## src/rtl/de10_io_pkg.sv

```systemverilog
// Shared constants and types for the DE10-Lite switch input path.
// Latency: n/a (declarations only).
// Backpressure: n/a.
package de10_io_pkg;

    localparam int unsigned SW_WIDTH      = 10;
    localparam int unsigned CLK_HZ        = 50000000;
    // 10 ms worth of board clock cycles
    localparam int unsigned DEBOUNCE_10MS = CLK_HZ / 100;

    // Per-bit debounce state: either settled on sw_db, or counting a candidate level
    typedef enum logic {
        STABLE  = 1'b0,
        PENDING = 1'b1
    } bit_state_e;

endpackage

```

## src/rtl/debounce_bit.sv

```systemverilog
// One switch bit: 2-flop synchroniser, stable-time FSM/counter, registered rise/fall pulses.
// Latency: sw_db follows a held raw level on the (DEBOUNCE_CYCLES+2)th edge after it is first sampled.
// Backpressure: none; free-running, pulses are one cycle wide and never held.
module debounce_bit
    import de10_io_pkg::*;
#(
    parameter int unsigned DEBOUNCE_CYCLES = DEBOUNCE_10MS,
    parameter int unsigned CNT_W           = $clog2(DEBOUNCE_CYCLES + 1)
) (
    input  logic clk,
    input  logic rst_n,
    input  logic sw_raw,
    output logic sw_db,
    output logic sw_rise,
    output logic sw_fall,
    output logic edge_nxt
);

    // Count value on which the candidate level has been seen long enough
    localparam logic [CNT_W-1:0] CNT_LAST = CNT_W'(DEBOUNCE_CYCLES - 1);

    logic             sync1_q, sync1_d;
    logic             sync2_q, sync2_d;
    bit_state_e       state_q, state_d;
    logic [CNT_W-1:0] cnt_q,   cnt_d;
    logic             db_q,    db_d;
    logic             rise_q,  rise_d;
    logic             fall_q,  fall_d;

    // Synchroniser inputs: raw pin is only ever read by the first stage
    always_comb begin
        sync1_d = sw_raw;
        sync2_d = sync1_q;
    end

    // Next-state logic: a differing level must persist unbroken or the count restarts
    always_comb begin
        state_d = state_q;
        cnt_d   = cnt_q;
        db_d    = db_q;
        rise_d  = 1'b0;
        fall_d  = 1'b0;
        unique case (state_q)
            STABLE: begin
                if (sync2_q != db_q) begin
                    state_d = PENDING;
                    cnt_d   = CNT_W'(1);
                end else begin
                    cnt_d   = '0;
                end
            end
            PENDING: begin
                if (sync2_q == db_q) begin
                    // bounced back to the old level: drop the partial count
                    state_d = STABLE;
                    cnt_d   = '0;
                end else if (cnt_q == CNT_LAST) begin
                    db_d    = sync2_q;
                    rise_d  = sync2_q;
                    fall_d  = ~sync2_q;
                    state_d = STABLE;
                    cnt_d   = '0;
                end else begin
                    cnt_d   = cnt_q + CNT_W'(1);
                end
            end
            default: begin
                state_d = STABLE;
                cnt_d   = '0;
            end
        endcase
    end

    // State register: synchroniser, FSM, counter, debounced level and pulses
    always_ff @(posedge clk or negedge rst_n) begin
        if (!rst_n) begin
            sync1_q <= 1'b0;
            sync2_q <= 1'b0;
            state_q <= STABLE;
            cnt_q   <= '0;
            db_q    <= 1'b0;
            rise_q  <= 1'b0;
            fall_q  <= 1'b0;
        end else begin
            sync1_q <= sync1_d;
            sync2_q <= sync2_d;
            state_q <= state_d;
            cnt_q   <= cnt_d;
            db_q    <= db_d;
            rise_q  <= rise_d;
            fall_q  <= fall_d;
        end
    end

    assign sw_db    = db_q;
    assign sw_rise  = rise_q;
    assign sw_fall  = fall_q;
    // Pre-register edge indication so the parent can register a strobe aligned with the pulses
    assign edge_nxt = rise_d | fall_d;

endmodule

```

## src/rtl/switch_debouncer.sv

```systemverilog
// Debounces WIDTH slide switches; emits clean levels, per-bit rise/fall pulses and an any-change strobe.
// Latency: DEBOUNCE_CYCLES+2 edges from first sample of a held level; pulses and strobe coincide with sw_db.
// Backpressure: none; outputs are single-cycle pulses consumers must catch when they occur.
module switch_debouncer
    import de10_io_pkg::*;
#(
    parameter int unsigned WIDTH           = SW_WIDTH,
    parameter int unsigned DEBOUNCE_CYCLES = DEBOUNCE_10MS,
    parameter int unsigned CNT_W           = $clog2(DEBOUNCE_CYCLES + 1)
) (
    input  logic             clk,
    input  logic             rst_n,
    input  logic [WIDTH-1:0] sw_raw,
    output logic [WIDTH-1:0] sw_db,
    output logic [WIDTH-1:0] sw_rise,
    output logic [WIDTH-1:0] sw_fall,
    output logic             sw_change
);

    logic [WIDTH-1:0] edge_nxt;
    logic             change_q, change_d;

    generate
        for (genvar i = 0; i < WIDTH; i++) begin : g_bit
            debounce_bit #(
                .DEBOUNCE_CYCLES (DEBOUNCE_CYCLES),
                .CNT_W           (CNT_W)
            ) u_bit (
                .clk      (clk),
                .rst_n    (rst_n),
                .sw_raw   (sw_raw[i]),
                .sw_db    (sw_db[i]),
                .sw_rise  (sw_rise[i]),
                .sw_fall  (sw_fall[i]),
                .edge_nxt (edge_nxt[i])
            );
        end
    endgenerate

    // One strobe for any number of simultaneous bit edges
    always_comb begin
        change_d = |edge_nxt;
    end

    // Strobe register, same edge as the per-bit pulse registers
    always_ff @(posedge clk or negedge rst_n) begin
        if (!rst_n) begin
            change_q <= 1'b0;
        end else begin
            change_q <= change_d;
        end
    end

    assign sw_change = change_q;

endmodule

```

## config.mk

```make
export PLATFORM = asap7
export DESIGN_NAME = switch_debouncer
export DESIGN_NICKNAME = d
export VERILOG_FILES = /design/src/rtl/de10_io_pkg.sv /design/src/rtl/debounce_bit.sv /design/src/rtl/switch_debouncer.sv
export SDC_FILE = /design/constraint.sdc
export NUM_CORES = 1
export LEC_CHECK = 0
export BUFFER_PORTS_ARGS = -buffer_cell BUFx3_ASAP7_75t_R
export CAP_MARGIN = 20
export CORE_UTILIZATION = 45
export CORNER = TC
export CTS_CLUSTER_DIAMETER = 10
export DETAILED_ROUTE_END_ITERATION = 7
export PLACE_DENSITY_LB_ADDON = 0.3
export SETUP_SLACK_MARGIN = 10.0
export SYNTH_ARGS = -nofsm -noshare
export SYNTH_HDL_FRONTEND = slang
export SYNTH_SLANG_ARGS = --single-unit
```

## constraint.sdc

```tcl
# times in ps, capacitances in fF
create_clock -name clk -period 530 [get_ports clk]
set_clock_uncertainty 20 [all_clocks]
set_input_delay 0 -clock clk [delete_from_list [all_inputs] [get_ports clk]]
set_output_delay 0 -clock clk [all_outputs]
set_load 0.5 [all_outputs]
```

==> summary.txt, run 1 <==
Status
  – Status: completed

Clock tree
  – CTS root buf: BUFx4
  – CTS Buf Count: 31
  – H-tree depth: 1
  – CTS tree: done
  – Post-CTS Setup Bufs: 0
  – Longest Clk Path Bufs: 3
  – Clock transition at path regs: between 15 and 20 ps
  – Clock Latency Late Sink: between 100 and 150 ps
  – Clock sinks: ~250
  – Cts hold-fix bufs: roughly 90

Critical path
  – R2R Setup Slk: ~110 ps
  – Critical Path AT: 478 ps
  – WP data required: between 500 and 600 ps
  – Crit. End Element: register
  – Reg2reg start: g_bit[2].u_bit.cnt_q[0]
  – Worst reg-to-reg path cell count: 6
  – Startpoint type of the worst setup path: register
  – R2R Path End: g_bit[2].u_bit.cnt_q[18]
  – Crit Path Max Fanout: 7
  – WS Path Type: reg -> reg

Worst hold path
  – Class of the worst hold path: in -> async

Floorplan
  – Core area: between 300 and 400 um2
  – Starting Density: between 40% and 50%
  – Die Ht: between 20 and 25 um
  – I/O Pins: 43
  – # rows: between 70 and 80
  – Die area: roughly 460 um2
  – Die span in x: approximately 21 um

Logic synthesis
  – Post-Syn Area: ~170 um2
  – Synthesized flop and latch total: ~250
  – Synth unique cells: 28
  – Seq/Total Area, Yosys: between 50 and 60%
  – Ys Warns: 1
  – Post-Syn Instances: roughly 1,100
  – Post-Syn Area per Cell: about 0.16 um2

Timing
  – Fmax: 2.408 GHz
  – Setup TNS Final: 0 ps
  – Endpoints failing hold: 0
  – Period utilization: 78.36%
  – Final min period: roughly 420 ps
  – Final Setup Violations: 0
  – Hold WS: approximately 11 ps
  – Final worst slack: about 110 ps
  – Tightest Pin Transition: between 200 and 250 ps
  – RSZ-0062 raised after global routing: false
  – Max-slew violation count: 0
  – Rel. slew slack: 24.80%

Global routing
  – First-pass GRT wire length: roughly 4500 um
  – Largest net degree at the start of global routing: 102
  – GRT Util Overall: 6.932%
  – Grt ovf: 0
  – Vias in the first global route: between 9,000 and 10,000

Detailed routing
  – DRC Markers: 0
  – Initial DRC Count: around 320
  – Drt via density: 6.686
  – Routed wire per std cell: 1.630 um
  – 1st-pass router iterations: 4
  – Final WL: approximately 2600 um
  – Vias: about 11,000
  – Final ANT Viol Nets: 0

Place
  – Placed Area: between 150 and 200 um2
  – Final HPWL DP: 1750 um
  – Pre-CTS setup slack: between 100 and 150 ps
  – GPL Wtd Cong: roughly 0.54
  – Port Buf Inserts: 42
  – Post-placement cell count: 1,476

Layout
  – Final nets: roughly 1,500
  – Antenna Cells: 0
  – Layout area overhead: 17.86%
  – Share of cells above drive strength 1: 23.58%
  – Fillcell total: roughly 1,900
  – Post-route cell area: ~200 um2
  – Finished Core Util: between 50 and 60%
  – Fin cells: about 1,600

Pwr
  – PwrDens: 4421 mW/mm2
  – Peak VDD IR: 1.475 mV
  – Power, Total: between 800 and 900 uW
  – P_leak: 134.2 nW

Flow run
  – Max Cap Violations: 0
-- area by class of cell --
class | instances | area [um2] | share of cell area, %
Timing Repair Buffer | 132 | 10.64 | 5.313
Clock buffer | 53 | 8.004 | 3.996
Sequential cell | 251 | 95.15 | 47.50
Clock inverter | 1 | 0.08748 | 0.04367
Inverter | 107 | 4.680 | 2.336
Tie cell | 251 | 10.98 | 5.481
Multi-Input combinational cell | 681 | 66.63 | 33.26
Tap cell | 142 | 4.141 | 2.067
-- flip-flops by register name, indices dropped and copies added (netlist names) --
register and flops:
g_bit.u_bit.cnt_q 190, g_bit.u_bit.state_q 10, g_bit.u_bit.sw_db 10, g_bit.u_bit.sw_fall 10, g_bit.u_bit.sw_rise 10, g_bit.u_bit.sync1_q 10
g_bit.u_bit.sync2_q 10, sw_change 1
-- worst max-delay path, stage by stage, from the launching register on --
cell         delay (ps)
DFFASRHQNx1          77
OR5x1                74
OR5x1                67
OR5x1                65
OR3x1                39
XOR2x2               36
AND2x2               19
-- cells by family (layout without fill, tap and decap cells) --
| kind of cell | Yosys count | in the layout | share of synthesized area [%] |
|---|---|---|---|
| compound gates | 72 | 72 | 4.675 |
| xor+xnor | 49 | 49 | 4.650 |
| buf+inv | 154 | 293 | 4.787 |
| flops | 251 | 251 | 55.98 |
| other cells | 1 | 251 | 0.02574 |
| simple gates | 560 | 560 | 29.88 |
-- per-layer routing --
layer / wire length, um / share of wire [%] / vias to the layer above / GRT usage, %
M1: - / - / 4127 / -
M2: 1067 / 40 / 6202 / 17.14
M3: 1323 / 50 / 423 / 14.10
M4: 173 / 6.6 / 66 / 1.382
M5: 74 / 2.8 / 0 / 1.368
M6: 0 / 0 / 0 / 0
M7: 0 / 0 / - / 0
-- worst max path at each step --
stage          slack (ps)               startpoint                  endpoint
2_1_floorplan         133  g_bit[2].u_bit.cnt_q[0]  g_bit[2].u_bit.cnt_q[18]
3_5_place_dp          118  g_bit[2].u_bit.cnt_q[0]  g_bit[2].u_bit.cnt_q[18]
6_report              115  g_bit[2].u_bit.cnt_q[0]  g_bit[2].u_bit.cnt_q[18]
4_1_cts               117  g_bit[2].u_bit.cnt_q[0]  g_bit[2].u_bit.cnt_q[18]
3_3_place_gp          125  g_bit[2].u_bit.cnt_q[0]  g_bit[2].u_bit.cnt_q[18]
5_1_grt               107  g_bit[2].u_bit.cnt_q[0]  g_bit[2].u_bit.cnt_q[18]
-- synthesized netlist by cell type, drive strengths merged --
master / count / share of area (%)
OR5: 24 / 1.6
NAND3: 2 / 0.19
OR2: 53 / 2.7
DFFASRHQN: 251 / 56
OAI21: 37 / 2.5
OAI22: 1 / 0.086
AND5: 9 / 0.62
XOR2: 35 / 3.3
OA211: 2 / 0.14
XNOR2: 14 / 1.3
BUF: 47 / 2.0
AND4: 22 / 1.3
AO21: 8 / 0.41
AOI21: 2 / 0.14
OR3: 76 / 3.9
TIEHI: 1 / 0.026
INV: 107 / 2.8
AND3: 169 / 8.7
OR4: 24 / 1.4
NOR2: 21 / 1.1
AO33: 1 / 0.086
OA21: 19 / 1.1
NAND2: 120 / 6.2
AND2: 40 / 2.1
AO32: 2 / 0.14
-- where the power goes --
group / switching, mW / total, mW / internal [mW]
Sequential: 0.00975 / 0.345 / 0.335
Clock: 0.191 / 0.473 / 0.282
Combinational: 0.0431 / 0.0675 / 0.0243
-- placed cells by master, fill, tap and decap left out --
| cell | synthesis | routed |
|---|---|---|
| AND4x1 | 22 | 22 |
| BUFx4 | 0 | 3 |
| XNOR2x1 | 3 | 3 |
| AND3x1 | 168 | 168 |
| XOR2x2 | 35 | 35 |
| OR3x1 | 76 | 76 |
| BUFx10 | 0 | 6 |
| AND2x2 | 40 | 40 |
| AOI21x1 | 2 | 2 |
| TIEHIx1 | 1 | 251 |
| INVx1 | 107 | 107 |
| NAND3x1 | 2 | 2 |
| BUFx3 | 2 | 41 |
| OA21x2 | 19 | 19 |
| BUFx6f | 0 | 3 |
| OR5x1 | 24 | 24 |
| AO21x1 | 8 | 8 |
| AND5x1 | 9 | 9 |
| BUFx2 | 45 | 98 |
| AO33x2 | 1 | 1 |
| AND3x2 | 1 | 1 |
| NOR2x1 | 21 | 21 |
| AO32x1 | 2 | 2 |
| OAI21x1 | 37 | 37 |
| INVx4 | 0 | 1 |
| OR4x1 | 24 | 24 |
| NAND2x1 | 120 | 120 |
| DFFASRHQNx1 | 251 | 251 |
| XNOR2x2 | 11 | 11 |
| OR2x2 | 53 | 53 |
| OA211x2 | 2 | 2 |
| OAI22x1 | 1 | 1 |
| BUFx8 | 0 | 34 |
Power figures use the tool's default switching activity.
==> run 2: changes to the inputs <==
ABC_AREA = 1   (was not set)
clock period = 430 ps   (was 530 ps; I/O delays follow)
==> run 2 against run 1 <==
  * Hold slack worse by 3.5 ps
  * Via count up 15%
  * Register-to-register slack lost 28 ps
  * Core utilization fell by 1.6 points
  * Die area up 18%
==> summary.txt, run 2 <==
Pwr
  – Peak VDD IR: 2.653 mV (+80%)
  – P_leak: 155.9 nW (+16%)
  – PwrDens: 4823 mW/mm2 (+9.1%)

Timing
  – Tightest Pin Transition: 309.6 ps (+68.91 ps)
  – Endpoints failing hold: 0 (unchanged)
  – Setup TNS Final: 0 ps (unchanged)
  – Max-slew violation count: 0 (unchanged)
  – Period utilization: 79.81% (+1.4 points)
  – RSZ-0062 raised after global routing: false
  – Rel. slew slack: 3.265% (-22 points)
  – Final min period: 343.2 ps (-72.14 ps)
  – Fmax: 2.914 GHz (+21%)
  – Hold WS: 6.971 ps (-3.548 ps)
  – Final Setup Violations: 0 (unchanged)

Layout
  – Fin cells: 1,984 (+23%)
  – Storage element area: 95.15 um2 (unchanged)
  – Fillcell total: 2,328 (+26%)
  – Largest register FFs: 190 (unchanged)
  – Biggest register: g_bit.u_bit.cnt_q
  – Antenna Cells: 0 (unchanged)
  – Most frequent cells in the layout: DFFASRHQNx1, TIEHIx1, NAND2x1, INVx1, NOR2x1
  – Share of cells above drive strength 1: 22.48% (-1.1 points)
  – Layout area overhead: 14.90%
  – Final nets: 1,818 (+24%)
  – Area of the multi-input gates: 93.12 um2 (+40%)

Detailed routing
  – Routed wire per std cell: 1.546 um (-5.1%)
  – Final ANT Viol Nets: 0 (unchanged)
  – 1st-pass router iterations: 4 (unchanged)
  – Final WL: 3067 um (+16%)
  – DRC Markers: 0 (unchanged)
  – Drt via density: 6.268 (-6.3%)
  – Initial DRC Count: 274 (-15%)
  – Vias: 12,440 (+15%)

Critical path
  – WS Path Type: reg -> reg
  – Startpoint type of the worst setup path: register
  – WP data required: 493 ps (-99 ps)
  – Crit Path Max Fanout: 12 (+5)
  – Worst path max stage delay: 81 ps (+4 ps)
  – Critical Path AT: 406 ps (-71 ps)
  – R2R Setup Slk: 87 ps (-28 ps)
  – Reg2reg start: g_bit[4].u_bit.cnt_q[14]
  – Setup crit start: g_bit[4].u_bit.cnt_q[14]
  – Crit. End Element: register
  – R2R Path End: g_bit[4].u_bit.cnt_q[17]
  – Worst reg-to-reg path cell count: 8 (+2)
  – Critical-path cell list: NAND2x1 -> NOR2x1 -> NAND2x1 -> NOR2x1 -> AOI21x1 -> INVx2 -> AO21x1 -> AOI21x1
  – CP endpoint: g_bit[4].u_bit.cnt_q[17]
  – Critical-path top delay cell: DFFASRHQNx1

Logic synthesis
  – Synthesized flop and latch total: 251 (unchanged)
  – Largest area contributor in the netlist: DFFASRHQNx1
  – Ys async rst share: 100.0% (unchanged)
  – Area contributors post-synth: DFFASRHQNx1, NAND2x1, NOR2x1
  – Post-Syn Area per Cell: 0.1419 um2 (-9.3%)
  – Ys Warns: 1 (unchanged)
  – Seq/Total Area, Yosys: 46.77% (-9.2 points)
  – Count leader, synth: DFFASRHQNx1
  – Synth top area share: 46.77% (-9.2 points)
  – Synth unique cells: 42 (+50%)
  – Post-synth top flop: DFFASRHQNx1
  – Most frequent cells after synthesis: DFFASRHQNx1, NAND2x1, INVx1
  – Post-Syn Instances: 1,434 (+32%)
  – Post-Syn Area: 203.4 um2 (+20%)

Global routing
  – GRT Util Overall: 7.019% (+0.087 points)
  – First-pass GRT wire length: 5266 um (+18%)
  – Grt ovf: 0 (unchanged)
  – Largest net degree at the start of global routing: 103 (+0.98%)
  – Vias in the first global route: 11,990 (+21%)

Place
  – Final HPWL DP: 2146 um (+23%)
  – Post-placement cell count: 1,841 (+25%)
  – Port Buf Inserts: 42 (unchanged)
  – GPL Wtd Cong: 0.5460 (+0.76%)

Floorplan
  – Die area: 541.1 um2 (+18%)
  – Die Ht: 23.26 um (+8.5%)
  – Core area: 446.9 um2 (+20%)
  – Die span in x: 23.26 um (+8.5%)
  – I/O Pins: 43 (unchanged)
  – # rows: 78 (+9.9%)
  – Starting Density: 45.52% (-0.21 points)

Clock tree
  – Clock Latency Late Sink: 105 ps (+4 ps)
  – CTS root buf: BUFx4
  – Longest Clk Path Bufs: 3 (unchanged)
  – Clock transition at path regs: 16 ps (about the same)
  – CTS tree: done
  – CTS Buf Count: 31 (unchanged)
  – Post-CTS Setup Bufs: 0 (unchanged)
  – Clock sinks: 251 (unchanged)
  – H-tree depth: 1 (unchanged)

Status
  – Status: completed

Worst hold path
  – Class of the worst hold path: in -> async

Flow run
  – Max Cap Violations: 0 (unchanged)
==> run 2: power breakdown <==
| group | internal, mW | switching, mW |
|---|---|---|
| registers | 0.417 | 0.0130 |
| logic | 0.0375 | 0.0755 |
| clock network | 0.343 | 0.241 |
| total | 0.797 | 0.330 |
==> run 2: worst max-delay path, delay by kind of cell (launching register included) <==
kind,cells,cell delay [ps]
AOI/OAI and AO/OA,3,99
buffers and inverters,1,41
DFF,1,81
and+or+nand+nor,4,78
==> run 2: cells by family after synthesis <==
family / synth area share, %
simple gates: 35.64
buf+inv: 7.439
compound gates: 8.471
xor+xnor: 1.663
other cells: 0.02150
flops: 46.77
==> run 2: layout make-up <==
| type | count | area share [%] |
|---|---|---|
| Timing Repair Buffer | 133 | 4.584 |
| Tap cell | 156 | 1.946 |
| Inverter | 237 | 4.784 |
| Clock buffer | 53 | 3.387 |
| Sequential cell | 251 | 40.70 |
| Multi-Input combinational cell | 901 | 39.84 |
| Clock inverter | 2 | 0.06237 |
| Tie cell | 251 | 4.697 |
==> run 2: worst min path at each step <==
stage / from / to / slack (ps) / cells past startpoint
2_1_floorplan: rst_n / g_bit[0].u_bit.cnt_q[0] / -41 / 0
3_3_place_gp: sw_raw[8] / g_bit[8].u_bit.sync1_q / -16 / 1
3_5_place_dp: sw_raw[3] / g_bit[3].u_bit.sync1_q / -16 / 1
4_1_cts: sw_raw[2] / g_bit[2].u_bit.sync1_q / 2 / 9
5_1_grt: sw_raw[1] / g_bit[1].u_bit.sync1_q / 2 / 9
6_report: rst_n / g_bit[1].u_bit.cnt_q[6] / 7 / 8
==> run 2: routing by layer <==
metal / vias up / track usage [%] / wire length, um
M3: 346 / 14.97 / 1559
M2: 7051 / 16.32 / 1250
M1: 4965 / - / -
M5: 0 / 1.377 / 85
M7: - / 0 / 0
M6: 0 / 0 / 0
M4: 74 / 1.543 / 172
==> run 2: metrics by stage <==
| stage | utilization [%] | worst slack (ps) | cell area [um2] | power [mW] |
|---|---|---|---|---|
| 3_5_place_dp | 49.04 | 86.68 | 219.2 | 0.5391 |
| 2_1_floorplan | - | 134.8 | 214.4 | 0.5189 |
| 6_report | 52.30 | 86.82 | 233.8 | 1.127 |
| 3_3_place_gp | 49.04 | 93.18 | 219.2 | 0.5380 |
| 4_1_cts | 52.30 | 86.26 | 233.8 | 1.140 |
| 5_1_grt | 52.30 | 73.83 | 233.8 | 1.173 |
==> run 2: timing repair <==
action / CTS / global route
setup endpoints to repair: 0 / 0
hold endpoints to repair: 261 / 0
hold buffers: 88 / 0
==> run 3: changes to the inputs <==
clock period = 340 ps   (was 430 ps; I/O delays follow)
==> run 3 against run 2 <==
  * Via count rose by 0.67%
  * Fmax grew 11%
  * Worst setup slack got worse by 56 ps
  * Register-to-register slack got worse by 56 ps
  * Final area grew 1.7%
  * Critical endpoint is now g_bit[2].u_bit.cnt_q[11]
==> summary.txt, run 3 (synthesis gave the netlist of run 2 again) <==
Status
  – Status: completed

Layout
  – Most frequent cells in the layout: DFFASRHQNx1, TIEHIx1, NAND2x1, INVx1, NOR2x1
  – Antenna Cells: 0 (unchanged)
  – Largest register FFs: 190 (unchanged)
  – Fillcell total: 2,328 (unchanged)
  – Share of cells above drive strength 1: 23.78% (+1.3 points)
  – Finished Core Util: 53.17% (+0.87 points)
  – Biggest register: g_bit.u_bit.cnt_q
  – Layout area overhead: 16.81%
  – Post-route cell area: 237.6 um2 (+1.7%)
  – Final nets: 1,850 (+1.8%)

Global routing
  – GRT Util Overall: 7.279% (+0.26 points)
  – Vias in the first global route: 12,190 (+1.6%)
  – Grt ovf: 0 (unchanged)
  – Largest net degree at the start of global routing: 94 (-8.7%)
  – First-pass GRT wire length: 5368 um (+1.9%)

Pwr
  – PwrDens: 6399 mW/mm2 (+33%)
  – Switching share of total power: 28.65% (-0.61 points)
  – Power, Total: 1.521 mW (+35%)
  – Int Power: 1.085 mW (+36%)
  – Comb pwr share: 9.6% (-0.4 points)
  – P_leak: 163.3 nW (+4.7%)
  – Peak VDD IR: 3.865 mV (+46%)
  – Clock power share: 54.7% (+2.9 points)
  – Switch Pwr: 435.6 uW (+32%)
  – Reg power frac: 35.8% (-2.3 points)

Critical path
  – Critical-path cell list: INVx6 -> NAND2x2 -> NOR2x1 -> NAND2x1 -> NOR2x1 -> NAND2x1 -> NAND2x2 -> INVx4 -> OA21x2 -> AND2x2
  – Critical Path AT: 369 ps (-38 ps)
  – Crit Path Max Fanout: 13 (+1)
  – Startpoint type of the worst setup path: register
  – WP data required: 400 ps (-94 ps)
  – WS Path Type: reg -> reg
  – Crit. End Element: register
  – Critical-path top delay cell: DFFASRHQNx1
  – Worst path max stage delay: 85 ps (+4 ps)

Clock tree
  – CTS tree: done
  – CTS root buf: BUFx4
  – Cts hold-fix bufs: 88 (unchanged)
  – Longest Clk Path Bufs: 3 (unchanged)
  – CTS Buf Count: 34 (+9.7%)
  – Clock Latency Late Sink: 98 ps (-7 ps)
  – Clock sinks: 251 (unchanged)
  – Post-CTS Setup Bufs: 0 (unchanged)
  – Clock transition at path regs: 14 ps (about the same)
  – Resize count post-CTS: 0
  – H-tree depth: 2 (+1)

Detailed routing
  – DR WL M3: 1609 um (+3.2%)
  – WL M2: 1240 um (-0.80%)
  – 1st-pass router iterations: 3 (-1)
  – DRC Markers: 0 (unchanged)
  – M4 wire len: 184 um (+7.0%)
  – Initial DRC Count: 235 (-14%)
  – Drt via density: 6.213 (-0.88%)
  – Final WL: 3122 um (+1.8%)
  – Vias: 12,520 (+0.67%)
  – Uppermost layer routed: M5
  – Final ANT Viol Nets: 0 (unchanged)
  – Routed wire per std cell: 1.549 um (+0.23%)

Floorplan
  – Die Ht: 23.26 um (unchanged)
  – Die area: 541.1 um2 (unchanged)
  – Starting Density: 45.52% (unchanged)
  – # rows: 78 (unchanged)
  – Die span in x: 23.26 um (unchanged)
  – Core area: 446.9 um2 (unchanged)
  – I/O Pins: 43 (unchanged)

Place
  – Final HPWL DP: 2242 um (+4.4%)
  – Port Buf Inserts: 42 (unchanged)
  – GPL Wtd Cong: 0.5611 (+2.8%)
  – Placed Area: 221.8 um2 (+1.2%)

Flow run
  – Max Cap Violations: 0 (unchanged)

Timing
  – Tightest Pin Transition: 190.2 ps (-119.4 ps)
  – Period utilization: 90.97% (+11 points)
  – Endpoints failing hold: 0 (unchanged)
  – Final min period: 309.3 ps (-33.89 ps)
  – Fmax: 3.233 GHz (+11%)
  – Rel. slew slack: 40.57% (+37 points)
  – Setup TNS Final: 0 ps (unchanged)
  – Max-slew violation count: 0 (unchanged)
  – RSZ-0062 raised after global routing: false
  – Final Setup Violations: 0 (unchanged)

Worst hold path
  – Class of the worst hold path: in -> async
-- run 3: cell types whose count changed in the layout (fill, tap and decap cells not counted) --
cell | previous run | this run
CKINVDCx6p67 | 0 | 1
BUFx3 | 42 | 70
BUFx8 | 37 | 41
BUFx2 | 99 | 91
BUFx4 | 3 | 5
BUFx10 | 4 | 7
BUFx6f | 1 | 2
-- run 3: worst max-delay path, delay by kind of cell (launching register included) --
family	cells	cell delay, ps
simple gates	7	121
buf+inv	2	39
flops	1	85
compound gates	1	26
-- run 3: layout make-up --
class	count	area, um2	share of cell area [%]
Sequential cell	251	95.15	40.04
Multi-Input combinational cell	901	93.12	39.19
Inverter	237	11.18	4.706
Timing Repair Buffer	162	13.21	5.559
Clock inverter	3	0.4957	0.2086
Clock buffer	54	8.952	3.767
Tie cell	251	10.98	4.620
Tap cell	156	4.549	1.914
-- run 3: routing by layer --
layer | global-route usage [%] | vias to the layer above
M7 | 0 | -
M6 | 0 | 0
M5 | 1.960 | 0
M4 | 1.716 | 82
M3 | 15.31 | 357
M2 | 16.58 | 7053
M1 | - | 5027
-- run 3: power by group through the flow --
stage | clock (mW) | combinational, mW | sequential [mW]
after CTS | 0.847 | 0.145 | 0.544
after floorplan | 0 | 0.102 | 0.554
after global placement | 0 | 0.127 | 0.556
after global routing | 0.878 | 0.156 | 0.545
after detailed placement | 0 | 0.128 | 0.556
final | 0.831 | 0.145 | 0.544
-- run 3: path summary, 6_finish.rpt --
kind / start / endpoint / slack, ps / cells after the start
max in group asynchronous: rst_n / g_bit[0].u_bit.cnt_q[13] / 154 / 9
max reg2reg: g_bit[2].u_bit.cnt_q[4] / g_bit[2].u_bit.cnt_q[11] / 31 / 10
min in group clk: sw_raw[1] / g_bit[1].u_bit.sync1_q / 17 / 9
max: g_bit[2].u_bit.cnt_q[4] / g_bit[2].u_bit.cnt_q[11] / 31 / 10
min reg2reg: g_bit[3].u_bit.sync1_q / g_bit[3].u_bit.sync2_q / 23 / 1
min: rst_n / g_bit[9].u_bit.cnt_q[12] / 17 / 8
-- run 3: metrics by stage --
step,std cells,hold WS [ps],setup slack (ps)
4_1_cts,2015,10.28,30.97
3_5_place_dp,1870,-15.89,30.42
6_report,2015,16.81,30.71
3_3_place_gp,1870,-15.97,36.70
5_1_grt,2015,9.865,20.85
2_1_floorplan,1684,-41.16,44.82
